==> src/rtl/muldiv_sequencer_pkg.sv <==
`default_nettype none
// ============================================================================
// Module      : global_types (package)
// Description : Shared types and constants for the MULTU/DIVU HI/LO unit.
//               muldiv_op_t    - operation selected with start
//               muldiv_state_t - sequencer control states
//               MD_COUNT_W     - iteration counter width for the default WIDTH
// Revision    : 1.0 - initial release
// ============================================================================
package global_types;

    localparam int MD_WIDTH   = 32;
    localparam int MD_COUNT_W = $clog2(MD_WIDTH);

    typedef enum logic {
        MD_MULTU = 1'b0,
        MD_DIVU  = 1'b1
    } muldiv_op_t;

    typedef enum logic [1:0] {
        MD_IDLE   = 2'd0,
        MD_RUN    = 2'd1,
        MD_FINISH = 2'd2
    } muldiv_state_t;

endpackage : global_types
`default_nettype wire

==> src/rtl/muldiv_sequencer_step.sv <==
`default_nettype none
// ============================================================================
// Module      : muldiv_step
// Description : Purely combinational single iteration of the HI/LO datapath.
//               The accumulator is 2*WIDTH bits: {upper, lower}.
//               MULTU: lower holds the shifting multiplier; when its LSB is
//                      set the multiplicand is added into upper with carry,
//                      then the whole {carry, upper, lower} shifts right by 1.
//               DIVU : upper holds the partial remainder, lower the dividend
//                      being shifted out / quotient being shifted in
//                      (restoring division). The quotient bit lands in the
//                      LSB of the next accumulator.
// Ports       : i_op       - operation in flight
//               i_acc      - current accumulator
//               i_operand  - multiplicand (MULTU) or divisor (DIVU)
//               o_acc_next - accumulator after this iteration
// Revision    : 1.0 - initial release
// ============================================================================
module muldiv_step
    import global_types::*;
#(
    parameter int WIDTH = 32
) (
    input  muldiv_op_t           i_op,
    input  logic [2*WIDTH-1:0]   i_acc,
    input  logic [WIDTH-1:0]     i_operand,
    output logic [2*WIDTH-1:0]   o_acc_next
);

    logic [WIDTH-1:0]   w_upper;
    logic [WIDTH-1:0]   w_lower;

    // Multiply path
    logic [WIDTH:0]     w_sum;
    logic [2*WIDTH-1:0] w_mul_next;

    // Divide path
    logic [WIDTH:0]     w_partial;
    logic [WIDTH+1:0]   w_diff;
    logic               w_qbit;
    logic [WIDTH-1:0]   w_rem;
    logic [2*WIDTH-1:0] w_div_next;
    logic               w_unused_diff;

    assign w_upper = i_acc[2*WIDTH-1:WIDTH];
    assign w_lower = i_acc[WIDTH-1:0];

    // Shift-add: the WIDTH+1 bit sum keeps the carry so nothing is lost
    // when it is shifted back down into the upper half.
    assign w_sum      = {1'b0, w_upper} + (w_lower[0] ? {1'b0, i_operand} : {(WIDTH+1){1'b0}});
    assign w_mul_next = {w_sum, w_lower[WIDTH-1:1]};

    // Restoring division: trial-subtract the divisor from {rem, next MSB}.
    // One extra guard bit makes the sign of the difference explicit.
    assign w_partial = {w_upper, w_lower[WIDTH-1]};
    assign w_diff    = {1'b0, w_partial} - {2'b00, i_operand};
    assign w_qbit    = ~w_diff[WIDTH+1];
    // A kept difference is always below the divisor, so it fits WIDTH bits;
    // a restored partial is below the divisor as well, so its top bit is 0.
    assign w_rem      = w_qbit ? w_diff[WIDTH-1:0] : w_partial[WIDTH-1:0];
    assign w_div_next = {w_rem, w_lower[WIDTH-2:0], w_qbit};

    assign w_unused_diff = w_diff[WIDTH];

    assign o_acc_next = (i_op == MD_DIVU) ? w_div_next : w_mul_next;

endmodule : muldiv_step
`default_nettype wire

==> src/rtl/muldiv_sequencer.sv <==
`default_nettype none
// ============================================================================
// Module      : muldiv_sequencer
// Description : Iterative HI/LO unit executing MULTU and DIVU beside the ALU.
//               Owns the HI/LO registers, sequences one datapath iteration
//               per cycle and freezes the pipeline when a new mul/div or a
//               HI/LO read arrives while an operation is in flight.
//               Optional feature macro: MULDIV_EARLY_TERM_EN - MULTU leaves
//               RUN once the remaining multiplier bits are all zero.
// Ports       : clock    - system clock, rising edge
//               reset_n  - asynchronous active-low reset
//               start    - request new operation, held until accepted
//               op       - 0 = MULTU, 1 = DIVU, sampled with start
//               a, b     - rs / rt operands
//               read_req - MFHI/MFLO in decode
//               busy     - operation in RUN
//               stall    - pipeline freeze request
//               done     - one-cycle pulse, HI/LO hold the new result
//               hi, lo   - HI/LO registers
// Revision    : 1.0 - initial release
// ============================================================================
module muldiv_sequencer
    import global_types::*;
#(
    parameter int WIDTH = 32
) (
    input  logic             clock,
    input  logic             reset_n,
    input  logic             start,
    input  logic             op,
    input  logic [WIDTH-1:0] a,
    input  logic [WIDTH-1:0] b,
    input  logic             read_req,
    output logic             busy,
    output logic             stall,
    output logic             done,
    output logic [WIDTH-1:0] hi,
    output logic [WIDTH-1:0] lo
);

    localparam int CNT_W = $clog2(WIDTH);

    muldiv_state_t      r_state;
    muldiv_state_t      w_state_next;
    muldiv_op_t         r_op;
    logic [2*WIDTH-1:0] r_acc;
    logic [WIDTH-1:0]   r_operand;
    logic [CNT_W-1:0]   r_count;
    logic [WIDTH-1:0]   r_hi;
    logic [WIDTH-1:0]   r_lo;

    logic [2*WIDTH-1:0] w_acc_next;
    logic [2*WIDTH-1:0] w_result;
    logic               w_accept;
    logic               w_last;
    logic               w_busy;

    // ------------------------------------------------------------------
    // Single-iteration datapath
    // ------------------------------------------------------------------
    muldiv_step #(
        .WIDTH      (WIDTH)
    ) u_step (
        .i_op       (r_op),
        .i_acc      (r_acc),
        .i_operand  (r_operand),
        .o_acc_next (w_acc_next)
    );

    // ------------------------------------------------------------------
    // Termination and result alignment
    // ------------------------------------------------------------------
`ifdef MULDIV_EARLY_TERM_EN
    logic [WIDTH-1:0] r_mplier;
    logic [CNT_W:0]   w_cnt_inc;
    logic [CNT_W-1:0] w_shift;

    assign w_cnt_inc = {1'b0, r_count} + {{CNT_W{1'b0}}, 1'b1};
    // After count+1 iterations only b >> (count+1) remains to be consumed.
    assign w_last    = (r_count == CNT_W'(WIDTH-1)) ||
                       ((r_op == MD_MULTU) && ((r_mplier >> w_cnt_inc) == '0));
    // A MULTU stopped after n iterations sits WIDTH-n places too high.
    assign w_shift   = CNT_W'(WIDTH-1) - r_count;
    assign w_result  = (r_op == MD_MULTU) ? (w_acc_next >> w_shift) : w_acc_next;
`else
    assign w_last    = (r_count == CNT_W'(WIDTH-1));
    assign w_result  = w_acc_next;
`endif

    // ------------------------------------------------------------------
    // Control FSM: state register
    // ------------------------------------------------------------------
    always_ff @(posedge clock or negedge reset_n) begin
        if (!reset_n) begin
            r_state <= MD_IDLE;
        end else begin
            r_state <= w_state_next;
        end
    end

    // ------------------------------------------------------------------
    // Control FSM: next state and outputs
    // ------------------------------------------------------------------
    always_comb begin
        w_state_next = r_state;
        w_accept     = 1'b0;
        w_busy       = 1'b0;
        done         = 1'b0;
        case (r_state)
            MD_IDLE: begin
                if (start) begin
                    w_accept     = 1'b1;
                    w_state_next = MD_RUN;
                end
            end
            MD_RUN: begin
                w_busy = 1'b1;
                if (w_last) begin
                    w_state_next = MD_FINISH;
                end
            end
            MD_FINISH: begin
                done = 1'b1;
                // Back-to-back: a waiting requester is taken here directly.
                if (start) begin
                    w_accept     = 1'b1;
                    w_state_next = MD_RUN;
                end else begin
                    w_state_next = MD_IDLE;
                end
            end
            default: begin
                w_state_next = MD_IDLE;
            end
        endcase
        busy  = w_busy;
        stall = w_busy & (start | read_req);
    end

    // ------------------------------------------------------------------
    // Datapath registers and HI/LO
    // ------------------------------------------------------------------
    always_ff @(posedge clock or negedge reset_n) begin
        if (!reset_n) begin
            r_op      <= MD_MULTU;
            r_acc     <= '0;
            r_operand <= '0;
            r_count   <= '0;
            r_hi      <= '0;
            r_lo      <= '0;
`ifdef MULDIV_EARLY_TERM_EN
            r_mplier  <= '0;
`endif
        end else if (w_accept) begin
            // MULTU: lower = multiplier, operand = multiplicand.
            // DIVU : lower = dividend,   operand = divisor.
            r_op      <= muldiv_op_t'(op);
            r_operand <= op ? b : a;
            r_acc     <= {{WIDTH{1'b0}}, (op ? a : b)};
            r_count   <= '0;
`ifdef MULDIV_EARLY_TERM_EN
            r_mplier  <= b;
`endif
        end else if (r_state == MD_RUN) begin
            r_acc   <= w_acc_next;
            r_count <= r_count + 1'b1;
            // HI/LO change only here, so no partial result is ever visible.
            if (w_last) begin
                r_hi <= w_result[2*WIDTH-1:WIDTH];
                r_lo <= w_result[WIDTH-1:0];
            end
        end
    end

    assign hi = r_hi;
    assign lo = r_lo;

endmodule : muldiv_sequencer
`default_nettype wire

==> config.mk <==
export PLATFORM = asap7
export DESIGN_NAME = muldiv_sequencer
export DESIGN_NICKNAME = d
export VERILOG_FILES = /design/src/rtl/muldiv_sequencer_pkg.sv /design/src/rtl/muldiv_sequencer_step.sv /design/src/rtl/muldiv_sequencer.sv
export SDC_FILE = /design/constraint.sdc
export NUM_CORES = 1
export LEC_CHECK = 0
export CORE_AREA = 3 3 24.7 24.9
export CORNER = BC
export CTS_CLUSTER_SIZE = 12
export DETAILED_ROUTE_END_ITERATION = 7
export DIE_AREA = 0 0 27.7 27.9
export DONT_BUFFER_PORTS = 1
export GPL_TIMING_DRIVEN = 0
export PLACE_DENSITY = 0.66
export SLEW_MARGIN = 20
export SYNTH_ARGS = -nofsm -noshare
export SYNTH_HDL_FRONTEND = slang
export SYNTH_HIERARCHICAL = 1
export SYNTH_MINIMUM_KEEP_SIZE = 0
export SYNTH_SLANG_ARGS = --single-unit
==> constraint.sdc <==
# times in ps, capacitances in fF
create_clock -name clock -period 480 [get_ports clock]
set_input_delay 72 -clock clock [delete_from_list [all_inputs] [get_ports clock]]
set_output_delay 72 -clock clock [all_outputs]
set_load 2 [all_outputs]
==> summary.md, run 1 <==
| Metric | Value |
|---|---|
| Synthesis-stage register bit count | `around 170` |
| I/O pin count | `roughly 140` |
| RSZ-0062 raised after global routing | `no` |
| Overall power | `0.00674 W` |
| Gp weighted congestion | `just over 0.6` |
| Seq pwr share | `14.2%` |
| GRT busiest layer | `M2` |
| # DRC | `0` |
| Crit-path max FO | `37` |
| Die width | `27.7 microns` |
| Primary FF master, synth | `DFFASRHQNx1` |
| Slew @ Worst Pin | `180 ps` |
| Placed cell areas | `239 sq um` |
| Placed wire-length estimate | `5.03 mm` |
| Critical path buffers and inverters | `3` |
| Num CTS Buffers | `17` |
| Post-Syn Area | `227 sq um` |
| Reg clk slew, reported paths | `12 ps` |
| M3 Usage GRT | `18.4%` |
| Cell taking the most area after synthesis | `DFFASRHQNx1` |
| Type of the worst min-delay path | `in2async` |
| CP max-delay cell | `DFFASRHQNx1` |
| Startpoint Class | `flip-flop` |
| Clock network power share | `under 10%` |
| Syn Inst Count | `1899` |
| R2R setup slack | `13 ps` |
| DRT Wirelength | `approximately 6.4 mm` |
| Rel. slew slack | `43.8%` |
| Vias/cell | `8.10` |
| CP endpoint kind | `flip-flop` |
| Top post-synthesis cells by area | `DFFASRHQNx1, AO21x1, AND2x2` |
| Via count | `approximately 18k` |
| Syn_area_per_cell | `between 0.1 and 0.15 sq um` |
| WP data arrival | `514 ps` |
| Synth warnings | `33` |
| Register area share after synthesis | `28.1%` |
| Clk_skew | `8.96 ps` |
| Capture point of the worst reg-to-reg path | `r_acc[61]` |
| GRT M4 Usage | `3.95%` |
| Final Setup Violations | `0` |
| # port buffers | `0` |
| Period utilisation layout | `97.3%` |
| Final WS setup | `12.8 ps` |
| Sw Share | `between 40% and 50%` |
| Worst-Skew Late Latency | `65 ps` |
| # clock sinks | `168` |
| Most frequent cells in the layout | `INVx1, AO21x1, AND2x2` |
| Reg2reg start | `r_acc[0]` |
| Die H | `~28 microns` |
| Ratio of cells with drive above 1 in the final layout | `a little over a third` |
| Reg2reg path depth | `16` |
| First-pass GRT wire length | `around 9.3 mm` |
| LEAKAGE | `147 nW` |
| Max Slew Vio Count | `0` |
| Peak per-stage delay on the critical path | `around 44 ps` |
| # nets final | `2155` |
| Clk buf depth | `2` |
| Vias in the first global route | `15.8k` |
| Largest net degree at the start of global routing | `169` |
| DIE AREA | `773 sq um` |
| Most frequent CP cell | `AO32x1` |
| Initial core utilization | `48.4%` |
| P_sw | `0.00292 W` |
| 1st-iter DRT viols | `446` |
| Drt pass-1 iters | `4` |
| GR Util All Layers | `around 9.6%` |
| Distinct cells, synth | `45` |
| Max Fclk | `about 2100 MHz` |
| Fin util | `52.9%` |
| Share of the synthesized area in the top cell type | `28.1%` |
| CTS Root Cell | `BUFx8` |
| Post-route cell area | `247 sq um` |
| CP Data Required Time | `527 ps` |
| Status | `complete, no violations` |
| Worst-path cell chain | `INVx1, BUFx6f, BUFx3, NAND2x1, FAx1, MAJx2, AO222x2, AO32x1, AO221x2, AND4x1, OR4x1, AO221x1, XNOR2x1, AOI22x1, AND3x2, AO32x1` |
| WS Path Type | `reg2reg` |
| Logic pwr share | `approximately three quarters` |
| Commonest non-fill, non-tap cell in the layout | `INVx1` |
| Drt wl/cell | `2.82 microns` |
| Post-place setup slack | `-75.5 ps` |
| Ys async rst share | `100%` |
| Ant diodes | `0` |
| Post-CTS Hold Buffers | `0` |
| H-tree depth | `4` |
| TritonCTS clock tree | `built` |
| VDD IR max | `10.3 mV` |
| Overflow after GRT | `0` |
| Num rows | `80` |
| PD cells | `27200 nW/um^2` |
| Layout area overhead | `9.21%` |
| Max Cap Violations | `0` |
| Core Box Area | `468 sq um` |
| Antenna viol nets, final | `0` |
| Final min period | `467 ps` |
| Delay-heaviest family, CP | `compound AO/OA/AOI/OAI gates` |
| GRT M2 Usage | `21.8%` |
| Final Hold Viols | `0` |
| Cell-internal power | `~0.0038 W` |
==> routing by layer <==
layer  wire length [microns]  share of wire, %
M7                         0                 0
M6                         7              0.11
M5                       276               4.3
M4                       884                14
M3                      2900                46
M2                      2300                36
==> worst max-delay path by stage <==
stage,start,endpoint,slack [ps],cells after the start
floorplan,r_acc[0],r_acc[61],3,19
global placement,r_acc[0],r_acc[61],-75,19
detailed placement,r_acc[0],r_acc[61],-76,19
CTS,r_acc[0],r_acc[61],4,16
global route,r_acc[0],r_acc[61],6,16
finish,r_acc[0],r_acc[61],13,16
==> Yosys cell counts (23+ instances only) <==
| library cell | n |
|---|---|
| AND2x2 | 232 |
| AND3x1 | 87 |
| AO21x1 | 253 |
| AO32x1 | 46 |
| AOI21x1 | 75 |
| BUFx2 | 113 |
| BUFx3 | 23 |
| DFFASRHQNx1 | 168 |
| INVx1 | 303 |
| MAJx2 | 49 |
| NAND2x1 | 77 |
| NOR2x1 | 42 |
| OA211x2 | 75 |
| OA21x2 | 33 |
| OR3x1 | 25 |
| XNOR2x2 | 102 |
| XOR2x2 | 27 |
==> kinds of logic (layout without fill, tap and decap cells) <==
family	count (synthesis)	count (layout)	share of synthesized area, %
flip-flops	168	168	28.1
XOR/XNOR	144	144	10.3
buffers and inverters	449	480	11.0
other	1	168	0.0193
AND/OR/NAND/NOR	513	513	20.3
adder cells (fa/ha/maj)	51	51	3.02
AO/OA/AOI/OAI	573	573	27.4
==> through the flow <==
stage / std cells / TNS (ps) / hold slack (ps)
after floorplan: 2066 / 0 / 37.2
after global placement: 2226 / -877 / 38.9
after detailed placement: 2226 / -902 / 39.5
after CTS: 2256 / 0 / 9.98
after global routing: 2257 / 0 / 2.08
final: 2257 / 0 / 0.954
==> worst reg2reg max path, stage by stage (launching register included) <==
cell and delay, ps:
DFFASRHQNx1 44, INVx1 23, BUFx6f 30, BUFx3 31
NAND2x1 20, FAx1 30, MAJx2 27, AO222x2 33
AO32x1 29, AO221x2 34, AND4x1 17, OR4x1 32
AO221x1 29, XNOR2x1 18, AOI22x1 11, AND3x2 24
AO32x1 18
==> registers in the layout (all words and copies together) (netlist names) <==
name	count
r_state	2
r_operand	32
r_op	1
hi	32
r_acc	64
lo	32
r_count	5
==> cell type report <==
type	instances	area, sq um
buffer	142	11.4
clock buffer	18	5.54
clock inverter	14	2.96
fill	2647	220
inverter	304	13.3
multi-input combinational	1281	138
sequential	168	63.7
tap	160	4.67
tie	168	7.35
timing repair buffer	2	0.525
==> what timing repair did <==
action,4_1_cts,5_1_grt
gates cloned,0,0
pin swaps,1,0
setup endpoints to repair,22,1
setup buffers,1,0
gates resized for setup,4,2
==> power by group through the flow <==
stage,Combinational [W],Sequential [W],Clock [W]
after floorplan,0.00454,0.000951,0
after global placement,0.00507,0.000965,0
after detailed placement,0.00510,0.000969,0
after CTS,0.00511,0.000957,0.000637
after global routing,0.00532,0.000967,0.000653
final,0.00515,0.000956,0.000629
No activity file was read; power rests on OpenSTA's default activity.
==> run 2: changes to the inputs <==
- ABC_AREA: default -> 0
- GPL_TIMING_DRIVEN: 0 -> default
==> summary.md, run 2 (synthesis gave the netlist of run 1 again) <==
| Metric | Value |
|---|---|
| Status | `complete, but fails checks` |
| Failing checks | `max-slew violations` |
| # clock sinks | `168` |
| Largest reg by FF count | `r_acc` |
| Vias/cell | `7.97` |
| Period utilisation layout | `between 80% and 90%` |
| Core Box Area | `468 sq um` |
| Most frequent cells in the layout | `INVx1, AO21x1, AND2x2` |
| Layout area overhead | `4.35%` |
| Finished Layout Cells | `2130` |
| Num CTS Buffers | `17` |
| Placed insts | `2098` |
| 1st-iter DRT viols | `between 500 and 600` |
| RSZ-0062 raised after global routing | `no` |
| WP data arrival | `about 470 ps` |
| DIE AREA | `773 sq um` |
| Multi-input logic area | `138 sq um` |
| Via count | `between 15k and 20k` |
| Ratio of cells with drive above 1 in the final layout | `30.7%` |
| Overflow after GRT | `0` |
| Drt pass-1 iters | `4` |
| M4 wire length | `675 microns` |
| WS Path Type | `reg2reg` |
| I/O pin count | `136` |
| Max reg flops | `64` |
| Crit-path max FO | `63` |
| Setup TNS | `0 ps` |
| Clk_skew | `6.48 ps` |
| Ant diodes | `0` |
| Largest net degree at the start of global routing | `roughly 170` |
| Final min period | `424 ps` |
| Post_cts resized | `0` |
| Commonest non-fill, non-tap cell in the layout | `INVx1` |
| TritonCTS clock tree | `built` |
| Vias in the first global route | `14.6k` |
| Slew @ Worst Pin | `357 ps` |
| M2 WL | `2.08 mm` |
| Post-place setup slack | `approximately 70 ps` |
| Worst-Skew Late Latency | `~64 ps` |
| H-tree depth | `4` |
| CTS Root Cell | `BUFx8` |
| Final Setup Violations | `0` |
| Initial core utilization | `48.4%` |
| Die width | `27.7 microns` |
| Post-CTS setup buffer count | `0` |
| Highest Signal Layer | `M5` |
| Num rows | `80` |
| Gp weighted congestion | `0.600` |
| Clk buf depth | `2` |
| GR Util All Layers | `8.56%` |
| Die H | `between 20 and 30 microns` |
| M3 Routed Length | `2.65 mm` |
| Max Cap Violations | `0` |
| CP endpoint kind | `flip-flop` |
| Post-CTS Hold Buffers | `0` |
| # port buffers | `0` |
| Placed wire-length estimate | `4.18 mm` |
| Layout fillers | `2520` |
| Startpoint Class | `flip-flop` |
| CP Data Required Time | `526 ps` |
| Drt wl/cell | `around 2.6 microns` |
| Max Fclk | `~2400 MHz` |
| Reg clk slew, reported paths | `11 ps` |
| Final Hold Viols | `0` |
| Type of the worst min-delay path | `in2async` |
| # nets final | `2029` |
| First-pass GRT wire length | `between 8 and 9 mm` |
| # DRC | `0` |
| Max Slew Vio Count | `36` |
| DRT Wirelength | `approximately 5.6 mm` |
| Final WS setup | `56.2 ps` |
| Storage cell area | `~64 sq um` |
| Antenna viol nets, final | `0` |
| Rel. slew slack | `-11.5%` |
-- run 2: cell count changes in the layout (fill, tap and decap cells not counted), moves of 2 or more --
cell,before,now
BUFx6f,8,0
INVx1,303,300
CKINVDCx6p67,4,1
BUFx4f,2,0
BUFx2,108,0
INVx2,1,4
BUFx8,1,4
BUFx3,25,17
INVx5,2,5
-- run 2: final cells by class --
| type | count | share of cell area [%] |
|---|---|---|
| flip-flops and latches | 168 | 26.9 |
| multi-input cells | 1281 | 58.4 |
| tie cells | 168 | 3.11 |
| repair buffers | 18 | 0.765 |
| inverters | 304 | 5.65 |
| clock inverters | 10 | 0.598 |
| clock buffers | 21 | 2.57 |
| well taps | 160 | 1.97 |
-- run 2: path summary, 6_finish.rpt --
check                           start          to  slack (ps)  depth (start not counted)
setup / recovery             r_acc[0]   r_acc[61]          56                         13
min in group clock               b[3]    r_acc[3]          18                          3
hold reg to reg            r_count[4]  r_count[4]          39                          1
max in group asynchronous     reset_n    r_acc[3]         322                          1
setup reg to reg             r_acc[0]   r_acc[61]          56                         13
hold / removal                reset_n      hi[17]           3                          0
-- run 2: per-layer routing --
layer	track usage [%]	up-vias
M7	0	-
M6	0	0
M5	2.53	0
M4	3.78	155
M3	16.4	1013
M2	19.1	9527
M1	-	6279
-- run 2: critical path, stage by stage (launching register included) --
cell and delay (ps):
DFFASRHQNx1 45, INVx2 13, BUFx3 43, AND2x2 34
XNOR2x2 29, AO32x1 29, AND3x1 16, OA21x2 16
OR4x1 35, AO221x1 29, XNOR2x1 17, AOI22x1 10
AND3x2 27, AO32x1 18
-- run 2: per-stage QoR --
stage | hold WS [ps] | utilization, % | cell area, sq um
after floorplan | 37.2 | - | 234
after global placement | 38.9 | 48.9 | 229
after detailed placement | 39.2 | 48.9 | 229
after CTS | 10.3 | 50.5 | 236
after global routing | 1.89 | 50.6 | 236
final | 2.50 | 50.6 | 236
Power of run 2 is not shown: default switching activity piles up to over one toggle a cycle in this logic, so the estimate is an artifact.
==> run 3: changes to the inputs <==
- ABC_AREA: 0 -> 1
- CORE_AREA: 3 3 24.7 24.9 -> 3 3 26.4 26.6
- DIE_AREA: 0 0 27.7 27.9 -> 0 0 29.4 29.6
- GPL_TIMING_DRIVEN: default -> 0
==> summary.md, run 3 <==
| Metric | Value |
|---|---|
| Largest family of logic cells by synthesized area | `compound AO/OA/AOI/OAI gates` |
| Overflow after GRT | `0` |
| Final Hold Viols | `0` |
| Sw Share | `54.5%` |
| Die width | `29.4 microns` |
| RSZ-0062 raised after global routing | `no` |
| WS Path Type | `reg2reg` |
| Ys async rst share | `100%` |
| Finished Layout Cells | `2633` |
| Gp weighted congestion | `0.616` |
| LEAKAGE | `153 nW` |
| Syn_area_per_cell | `0.117 sq um` |
| Final Setup Violations | `0` |
| Rel. slew slack | `approximately 37%` |
| # nets final | `approximately 2.5k` |
| Max Fclk | `between 2000 and 3000 MHz` |
| Cell-internal power | `~0.0034 W` |
| CTS Root Cell | `BUFx8` |
| Post-CTS Hold Buffers | `3` |
| Distinct cells, synth | `35` |
| Setup TNS | `0 ps` |
| M3 Routed Length | `3.37 mm` |
| CP endpoint kind | `flip-flop` |
| Status | `complete, no violations` |
| DRT Wirelength | `between 7 and 8 mm` |
| Period utilisation layout | `76.9%` |
| Vias in the first global route | `around 17k` |
| Primary FF master, synth | `DFFASRHQNx1` |
| DIE AREA | `870 sq um` |
| First-pass GRT wire length | `10.3 mm` |
| Simple-Gate Fraction of Synth Area | `27.7%` |
| Worst-path cell chain | `INVx1, BUFx6f, BUFx12f, BUFx6f, AND2x2, INVx1, FAx1, NAND2x1, AOI21x1, NAND2x1, NAND2x1, AOI21x1, OAI21x1, AOI21x1, NAND2x1, NAND2x1, NOR3x1, NOR2x1` |
| GR Util All Layers | `9.60%` |
| Synthesis-stage register bit count | `between 150 and 200` |
| Register area share after synthesis | `24.1%` |
| Vias/cell | `7.41` |
| 1st-iter DRT viols | `266` |
| Num CTS Buffers | `17` |
| Commonest non-fill, non-tap cell in the layout | `INVx1` |
| Post-synthesis adder-cell area fraction | `0.403%` |
| Initial core utilization | `48.8%` |
| Most frequent CP cell | `NAND2x1` |
| Via count | `19.5k` |
| Startpoint Class | `flip-flop` |
| Clk_skew | `slightly below 10 ps` |
| Max Slew Vio Count | `0` |
| M4 wire length | `803 microns` |
| Most common cell in the netlist | `INVx1` |
| Drt pass-1 iters | `4` |
| Top post-synthesis cells by area | `DFFASRHQNx1, AOI21x1, NOR2x1` |
| Crit-path max FO | `10` |
| Post-CTS setup buffer count | `0` |
| Top cells by count, synth | `INVx1, NOR2x1, NAND2x1, AOI21x1, OAI21x1` |
| CP Data Required Time | `roughly 520 ps` |
| H-tree depth | `4` |
| Reg clk slew, reported paths | `about 11 ps` |
| PD cells | `26100 nW/um^2` |
| TritonCTS clock tree | `built` |
| VDD IR max | `between 7 and 8 mV` |
| Compound-Gate Fraction of Synth Area | `29.6%` |
| Antenna viol nets, final | `0` |
| WP data arrival | `411 ps` |
| Placed wire-length estimate | `~5.9 mm` |
| Seq pwr share | `13.7%` |
| Core Box Area | `542 sq um` |
| Max Cap Violations | `0` |
| # port buffers | `0` |
| Final min period | `369 ps` |
| Type of the worst min-delay path | `in2reg` |
| Syn Inst Count | `roughly 2.3k` |
| # DRC | `0` |
| Layout area overhead | `7.71%` |
| Clock network power share | `8.2%` |
| Die H | `29.6 microns` |
| Post-Syn Area | `264 sq um` |
| Largest net degree at the start of global routing | `145` |
| Ratio of cells with drive above 1 in the final layout | `a little under 20%` |
| # clock sinks | `168` |
| Clk buf depth | `2` |
| I/O pin count | `136` |
| Share of the synthesized area in the top cell type | `24.1%` |
| Synth warnings | `33` |
| Largest reg by FF count | `r_acc` |
| Drt wl/cell | `approximately 2.7 microns` |
| Num rows | `86` |
| Slew @ Worst Pin | `201 ps` |
| XOR/XNOR Fraction of Synth Area | `6.02%` |
| Peak per-stage delay on the critical path | `~45 ps` |
| Cell taking the most area after synthesis | `DFFASRHQNx1` |
| Most frequent cells in the layout | `INVx1, NOR2x1, NAND2x1` |
| Ant diodes | `0` |
| M2 WL | `between 2 and 3 mm` |
| P_sw | `0.00406 W` |
| Post_cts resized | `0` |
| Placed insts | `approximately 2.6k` |
| Max reg flops | `64` |
| Worst-Skew Late Latency | `64 ps` |
| CP max-delay cell | `DFFASRHQNx1` |
| Logic pwr share | `78.0%` |
-- run 3: per-stage QoR --
step | hold WS [ps] | power (W) | cell area [sq um] | setup slack (ps) | util (%)
2_1_floorplan | 38.3 | 0.00614 | 271 | 173 | -
3_5_place_dp | 39.3 | 0.00681 | 277 | 122 | 51.0
3_3_place_gp | 39.7 | 0.00677 | 277 | 125 | 51.0
6_report | 7.74 | 0.00744 | 285 | 111 | 52.5
5_1_grt | 5.66 | 0.00771 | 285 | 99.0 | 52.5
4_1_cts | 1.07 | 0.00743 | 284 | 118 | 52.4
-- run 3: final timing paths --
check                             start            end  slack, ps  depth (start not counted)
setup / recovery               r_acc[0]         hi[27]        111                         18
hold / removal                    b[29]  r_operand[29]          8                          2
setup reg to reg               r_acc[0]         hi[27]        111                         18
hold reg to reg            r_operand[1]   r_operand[1]         40                          1
max in group asynchronous       reset_n      r_acc[52]        393                          1
min in group asynchronous       reset_n          lo[8]         13                          1
-- run 3: logic make-up after synthesis --
kind of cell / Yosys count
AND/OR/NAND/NOR: 720
flip-flops: 168
buffers and inverters: 594
XOR/XNOR: 99
AO/OA/AOI/OAI: 668
adder cells (fa/ha/maj): 7
other: 1
-- run 3: layout make-up --
class                      instances  area [sq um]
buffer                           109          10.6
clock buffer                      19          5.72
clock inverter                    12          1.53
fill                            2930           257
inverter                         485          21.6
multi-input combinational       1494           168
sequential                       168          63.7
tap                              172          5.02
tie                              168          7.35
timing repair buffer               6         0.802
-- run 3: per-layer routing --
metal  vias up  GRT usage (%)  share of wire (%)
M7           -              0                  0
M4         122           2.87                 11
M6           0              0              0.071
M2       11000           22.4                 38
M5           2           1.92                2.9
M1        7269              -                  -
M3        1173           19.3                 48
-- run 3: worst max-delay path: cells and delay by family (launching register included) --
kind	cells	cell delay, ps
adder cells (fa/ha/maj)	1	30
flip-flops	1	45
AND/OR/NAND/NOR	8	120
buffers and inverters	5	77
AO/OA/AOI/OAI	4	64
-- run 3: power groups by stage --
stage,Sequential [W],Clock (W),Combinational (W)
2_1_floorplan,0.00101,0,0.00513
3_3_place_gp,0.00103,0,0.00574
3_5_place_dp,0.00103,0,0.00578
4_1_cts,0.00102,0.000612,0.00580
5_1_grt,0.00103,0.000631,0.00605
6_report,0.00102,0.000611,0.00581
